$ cat src/rtl/cpu_run_ctrl.sv
// cpu_run_ctrl: per-hart run/stop controller.
//
// Each hart owns an independent STOP/RUN/STEP state machine that drives its
// stall line. Single-step retires a programmable number of instructions, a
// shared PC breakpoint stops any running or stepping hart, the reason for the
// last stop is kept as a sticky halt cause, and a saturating counter tracks
// the cycles each hart spent unstalled.
//
// Ports:
//   clk, rst        clock, synchronous active-high reset
//   init_cpu_start  per-hart run state loaded while rst is high
//   cpu_start       pulse per hart: enter RUN (from STOP or STEP)
//   quit_cmd        pulse per hart: enter STOP
//   step_cmd        pulse per hart: enter STEP with step_num (from STOP)
//   step_num        shared step count, 0 behaves as 1
//   brk_en, brk_adr shared breakpoint enable / word address
//   retire_valid    per-hart instruction retired this cycle
//   retire_pc       per-hart retired PC, hart h at [h*PC_W +: PC_W]
//   cnt_clr         per-hart run-cycle counter clear
//   stall           1 = hart stopped
//   step_done       1-cycle pulse: step sequence completed
//   brk_hit         1-cycle pulse: breakpoint stop
//   halt_cause      2 bits per hart: 00 none, 01 quit, 10 step, 11 brk
//   run_cnt         per-hart saturating run-cycle count, CNT_W bits each
//
// state | meaning
// ------+-----------------------------------------------------------
// STOP  | hart stalled, waits for cpu_start or step_cmd
// RUN   | hart free running until quit or breakpoint
// STEP  | hart runs until step counter expires, quit or breakpoint

module cpu_run_ctrl #(
  parameter int NUM_HART = 2,
  parameter int PC_W     = 30,
  parameter int STEP_W   = 16,
  parameter int CNT_W    = 32
) (
  input  logic                       clk,
  input  logic                       rst,
  input  logic [NUM_HART-1:0]        init_cpu_start,
  input  logic [NUM_HART-1:0]        cpu_start,
  input  logic [NUM_HART-1:0]        quit_cmd,
  input  logic [NUM_HART-1:0]        step_cmd,
  input  logic [STEP_W-1:0]          step_num,
  input  logic                       brk_en,
  input  logic [PC_W-1:0]            brk_adr,
  input  logic [NUM_HART-1:0]        retire_valid,
  input  logic [NUM_HART*PC_W-1:0]   retire_pc,
  input  logic [NUM_HART-1:0]        cnt_clr,
  output logic [NUM_HART-1:0]        stall,
  output logic [NUM_HART-1:0]        step_done,
  output logic [NUM_HART-1:0]        brk_hit,
  output logic [2*NUM_HART-1:0]      halt_cause,
  output logic [NUM_HART*CNT_W-1:0]  run_cnt
);

  localparam logic [1:0] ST_STOP = 2'd0;
  localparam logic [1:0] ST_RUN  = 2'd1;
  localparam logic [1:0] ST_STEP = 2'd2;

  localparam logic [1:0] CAUSE_NONE = 2'b00;
  localparam logic [1:0] CAUSE_QUIT = 2'b01;
  localparam logic [1:0] CAUSE_STEP = 2'b10;
  localparam logic [1:0] CAUSE_BRK  = 2'b11;

  // Zero step count is treated as a single step.
  logic [STEP_W-1:0] step_load;
  assign step_load = (step_num == '0) ? STEP_W'(1) : step_num;

  for (genvar g = 0; g < NUM_HART; g++) begin : g_hart
    logic [1:0]        state_q, state_d;
    logic [STEP_W-1:0] scnt_q, scnt_d;
    logic [1:0]        cause_q, cause_d;
    logic              done_q, done_d;
    logic              brk_q, brk_d;
    logic [CNT_W-1:0]  rcnt_q, rcnt_d;
    logic              active;
    logic              brk_match;
    logic              step_last;

    assign active    = (state_q != ST_STOP);
    // Retires while stopped never count as a breakpoint.
    assign brk_match = active && brk_en && retire_valid[g] &&
                       (retire_pc[g*PC_W +: PC_W] == brk_adr);
    assign step_last = (state_q == ST_STEP) && retire_valid[g] &&
                       (scnt_q == STEP_W'(1));

    always_comb begin
      state_d = state_q;
      scnt_d  = scnt_q;
      cause_d = cause_q;
      done_d  = 1'b0;
      brk_d   = 1'b0;
      if (quit_cmd[g]) begin
        state_d = ST_STOP;
        scnt_d  = '0;
        if (active) cause_d = CAUSE_QUIT;
      end else if (brk_match) begin
        // Breakpoint outranks a coincident final step retire.
        state_d = ST_STOP;
        scnt_d  = '0;
        cause_d = CAUSE_BRK;
        brk_d   = 1'b1;
      end else if (step_last) begin
        state_d = ST_STOP;
        scnt_d  = '0;
        cause_d = CAUSE_STEP;
        done_d  = 1'b1;
      end else if (step_cmd[g] && (state_q == ST_STOP)) begin
        state_d = ST_STEP;
        scnt_d  = step_load;
      end else if (cpu_start[g] && (state_q != ST_RUN)) begin
        state_d = ST_RUN;
        scnt_d  = '0;
        cause_d = CAUSE_NONE;
      end else if ((state_q == ST_STEP) && retire_valid[g]) begin
        scnt_d  = scnt_q - STEP_W'(1);
      end
    end

    always_comb begin
      rcnt_d = rcnt_q;
      if (cnt_clr[g]) rcnt_d = '0;
      else if (active && (rcnt_q != '1)) rcnt_d = rcnt_q + CNT_W'(1);
    end

    always_ff @(posedge clk) begin
      if (rst) begin
        state_q <= init_cpu_start[g] ? ST_RUN : ST_STOP;
        scnt_q  <= '0;
        cause_q <= CAUSE_NONE;
        done_q  <= 1'b0;
        brk_q   <= 1'b0;
        rcnt_q  <= '0;
      end else begin
        state_q <= state_d;
        scnt_q  <= scnt_d;
        cause_q <= cause_d;
        done_q  <= done_d;
        brk_q   <= brk_d;
        rcnt_q  <= rcnt_d;
      end
    end

    assign stall[g]                   = (state_q == ST_STOP);
    assign step_done[g]               = done_q;
    assign brk_hit[g]                 = brk_q;
    assign halt_cause[2*g +: 2]       = cause_q;
    assign run_cnt[g*CNT_W +: CNT_W]  = rcnt_q;
  end

endmodule

$ cat config.mk
export PLATFORM = ihp-sg13g2
export DESIGN_NAME = cpu_run_ctrl
export DESIGN_NICKNAME = d
export VERILOG_FILES = /design/src/rtl/cpu_run_ctrl.sv
export SDC_FILE = /design/constraint.sdc
export NUM_CORES = 1
export LEC_CHECK = 0
export ABC_CLOCK_PERIOD_IN_PS = 3500
export BUFFER_PORTS_ARGS = -buffer_cell sg13g2_buf_1
export CORE_MARGIN = 20
export CORE_UTILIZATION = 25
export CTS_CLUSTER_DIAMETER = 50
export DETAILED_ROUTE_END_ITERATION = 7
export PLACE_DENSITY = 0.41
export SYNTH_ARGS = -nofsm -noshare
export SYNTH_HDL_FRONTEND = slang
export SYNTH_SLANG_ARGS = --single-unit
$ cat constraint.sdc
create_clock -name clk -period 3.5 [get_ports clk]
set_input_delay 0 -clock clk [delete_from_list [all_inputs] [get_ports clk]]
set_output_delay 0 -clock clk [all_outputs]
set_load 0.1 [all_outputs]
==> results.cfg <==
[run_status]
outcome = finished, violations left
failed_checks = fanout limit

[die]
die_y_microns = 264.2
die_area_sq_um = 69820
start_util_pct = 25.63
placementRows = 58
core_area_sq_um = 49040
ioPinCount = 195
die_x_microns = 264.2
taps = 0

[worst_setup_path]
path_delay_family = simple AND/OR/NAND/NOR gates
start_kind = register
worstPathRequired_ns = 3.68
cp_num_buf_inv = 1
path_max_fanout = 7
slowest_stage = dlygate4sd3_1
end_kind = register
worstReg2RegStart = g_hart[0].state_q[1]
crit_type = register to register
cp_common_cell = nand4_1
cpPeakStageDelay_ns = 0.39
arrival_ns = 2.31
cp-startpoint = g_hart[0].state_q[1]
crit_chain = or2_1, nand4_1, nor4_1, nand4_1, nand3_1, o21ai_1, dlygate4sd3_1

[power]
pwr-share-seq_pct = 54.9
p_sw_share_pct = 19.39
clockPowerShare_pct = 34.3
power.leakage_nw = 2145
total_power_mw = 3.130
power_density_nw_per_um2 = 203.9
pwr-share-comb_pct = 10.8
switchingPower_mw = 0.6068
vdd_ir_drop_max_v = 0.006424
intPower_mw = 2.521

[yosys]
yosys_register_bits = 108
synth_compound_area_share_pct = 8.393
synth-simple-area-share_pct = 29.46
synth_xor_area_share_pct = 13.74
ys_types = 37
synth_area_sq_um = 12570
synth_comb_area_leader = simple AND/OR/NAND/NOR gates
ys_seq_area_share_pct = 42.09
syn_avg_cell_area_sq_um = 15.37
synth_warnings = 1
yosys-mux-area-fraction_pct = 0.1444
synth_cells = 818

[clocking]
cts.sinks = 108
path_clk_slew_ns = 0.03
cts_buffer_depth = 2
clkLatencyLatePin_ns = 0.30
cts_setup_buffers = 0
cts_buffers = 17
htree_levels = 4
cts-root-buf = buf_8
cts_tree = built

[flow_run]
maxCapViolCount = 0

[timing]
slew_viol_final = 0
tns_ns = 0
hold_violations = 0
fmax_mhz = 470.3
setup_violations = 0
grt_setup_unrepaired = false
setup_slack_ns = 1.374
skew_ns = 0.003336
period_share_pct = 60.75
fin_hold_ws_ns = 0.01656
slew-limit-headroom_pct = 81.26
min_period_ns = 2.126
worstMarginPinSlew_ns = 0.4698
drv_fanout = 1

[finish]
stdcell_count = 1117
syn_to_final_growth_pct = 22.13
fill_cells = 3343
nNetsFinal = 1236
antenna_cells = 0
multiInputGateArea_sq_um = 6505
seqCellArea_sq_um = 5291
drive_gt1_share_pct = 3.491
final_cell_area_sq_um = 15350
utilization_pct = 31.30

[placement]
place_hpwl_microns = 26590
placed_cells = 1079
placed_area_sq_um = 14300
io_buffers = 194
dp_slack_ns = 1.468
place_congestion = 0.6342

[grt]
track_usage_pct = 6.136
grt_pass1_wl_microns = 47820
antenna_found_initial = 0
first_global_vias = 6642
grt_overflow_total = 0
grt_max_degree = 17

[routing]
drc = 0
num_vias = 6195
drt_iter0_drc = 206
routedWlPerCell_microns = 28.97
finalWirelength_microns = 32350
drt_pass1_iterations = 4
routed_via_density = 5.546
postRouteAntennaNets = 0

[worst_hold_path]
min_path_type = input port to register
hp-start = step_num[14]
## sequential cells by signal (all words and copies together), names as in the netlist
signal,count
g_hart.brk_q,2
g_hart.rcnt_q,64
g_hart.done_q,2
g_hart.state_q,4
g_hart.cause_q,4
g_hart.scnt_q,32
## synthesized netlist by cell type (all sizes together)
master,count,share of area (%)
dfrbpq,108,42
nor2,106,6.3
buf,68,5.2
xor2,63,7.3
xnor2,56,6.5
nor3,46,3.4
nand3,45,3.2
nand2,43,2.5
a21oi,39,2.9
nand4,37,3.2
nor4,29,3.0
a22oi,27,2.3
o21ai,25,1.8
and2,23,1.7
nand2b,21,1.6
inv,20,0.89
nor2b,13,0.94
and3,9,0.91
and4,9,1.0
a221oi,7,0.81
nand3b,6,0.61
or2,6,0.45
a21o,5,0.51
or4,5,0.58
mux2,1,0.14
tiehi,1,0.058
## worst register-to-register path, stage by stage (launching register included)
cell	delay [ns]
dfrbpq_1	0.24
or2_1	0.23
nand4_1	0.17
nor4_1	0.17
nand4_1	0.37
nand3_1	0.33
o21ai_1	0.11
dlygate4sd3_1	0.39
## cell usage in the layout, fill, tap and decap left out, types with 3 or more instances in the layout
cell type      Yosys  layout
a21o_1             5       5
a21oi_1           36      36
a21oi_2            3       3
a221oi_1           7       7
a22oi_1           27      27
and2_1            23      23
and3_1             9       9
and4_1             9       9
buf_1             51     222
buf_16             1      16
dfrbpq_1         108     108
dlygate4sd3_1      0      17
inv_1             18      22
nand2_1           43      43
nand2b_1          20      20
nand3_1           45      45
nand3b_1           6       6
nand4_1           37      37
nor2_1            99      99
nor2_2             7       7
nor2b_1           13      13
nor3_1            44      44
nor4_1            23      23
nor4_2             6       6
o21ai_1           25      25
or2_1              5       5
or4_1              5       5
tiehi              1     108
xnor2_1           56      56
xor2_1            63      63
## per-layer routing
| metal | vias up | routed length, microns | global-route usage [%] |
|---|---|---|---|
| Metal5 | - | 0 | 0 |
| Metal4 | 0 | 461 | 0 |
| Metal3 | 48 | 15620 | 10.63 |
| Metal2 | 2757 | 16270 | 14.25 |
| Metal1 | 3390 | - | - |
## final timing paths
kind,slack [ns],depth (start not counted),endpoint
min,0.02,3,g_hart[1].scnt_q[14]
max,1.37,7,g_hart[0].state_q[0]
min reg2reg,0.30,2,g_hart[0].scnt_q[15]
max reg2reg,1.37,7,g_hart[0].state_q[0]
## power by group through the flow
stage / clock network (mW) / registers, mW / logic (mW)
after detailed placement: 0 / 1.73 / 0.324
after global routing: 1.16 / 1.72 / 0.374
after global placement: 0 / 1.74 / 0.327
after floorplan: 0 / 1.74 / 0.222
final: 1.07 / 1.72 / 0.337
after CTS: 1.11 / 1.72 / 0.337
## timing repair
action                    in CTS  in global routing
hold buffers                  17                  0
hold endpoints to repair      27                  0
gates resized for setup        0                  0
## layout make-up
| class | instances | share of cell area (%) |
|---|---|---|
| Multi-Input combinational cell | 621 | 42.37 |
| Sequential cell | 108 | 34.46 |
| Timing Repair Buffer | 239 | 12.30 |
| Tie cell | 108 | 5.106 |
| Clock buffer | 17 | 4.881 |
| Inverter | 20 | 0.7328 |
| Clock inverter | 4 | 0.1418 |
## cells by family (layout without fill, tap and decap cells)
family                    after synthesis  count (layout)
buffers and inverters                  88             280
other                                   1             108
AOI/OAI and AO/OA                     103             103
DFF                                   108             108
muxes                                   1               1
and+or+nand+nor                       398             398
xor gates and xnor gates              119             119
Power figures use the tool's default switching activity.
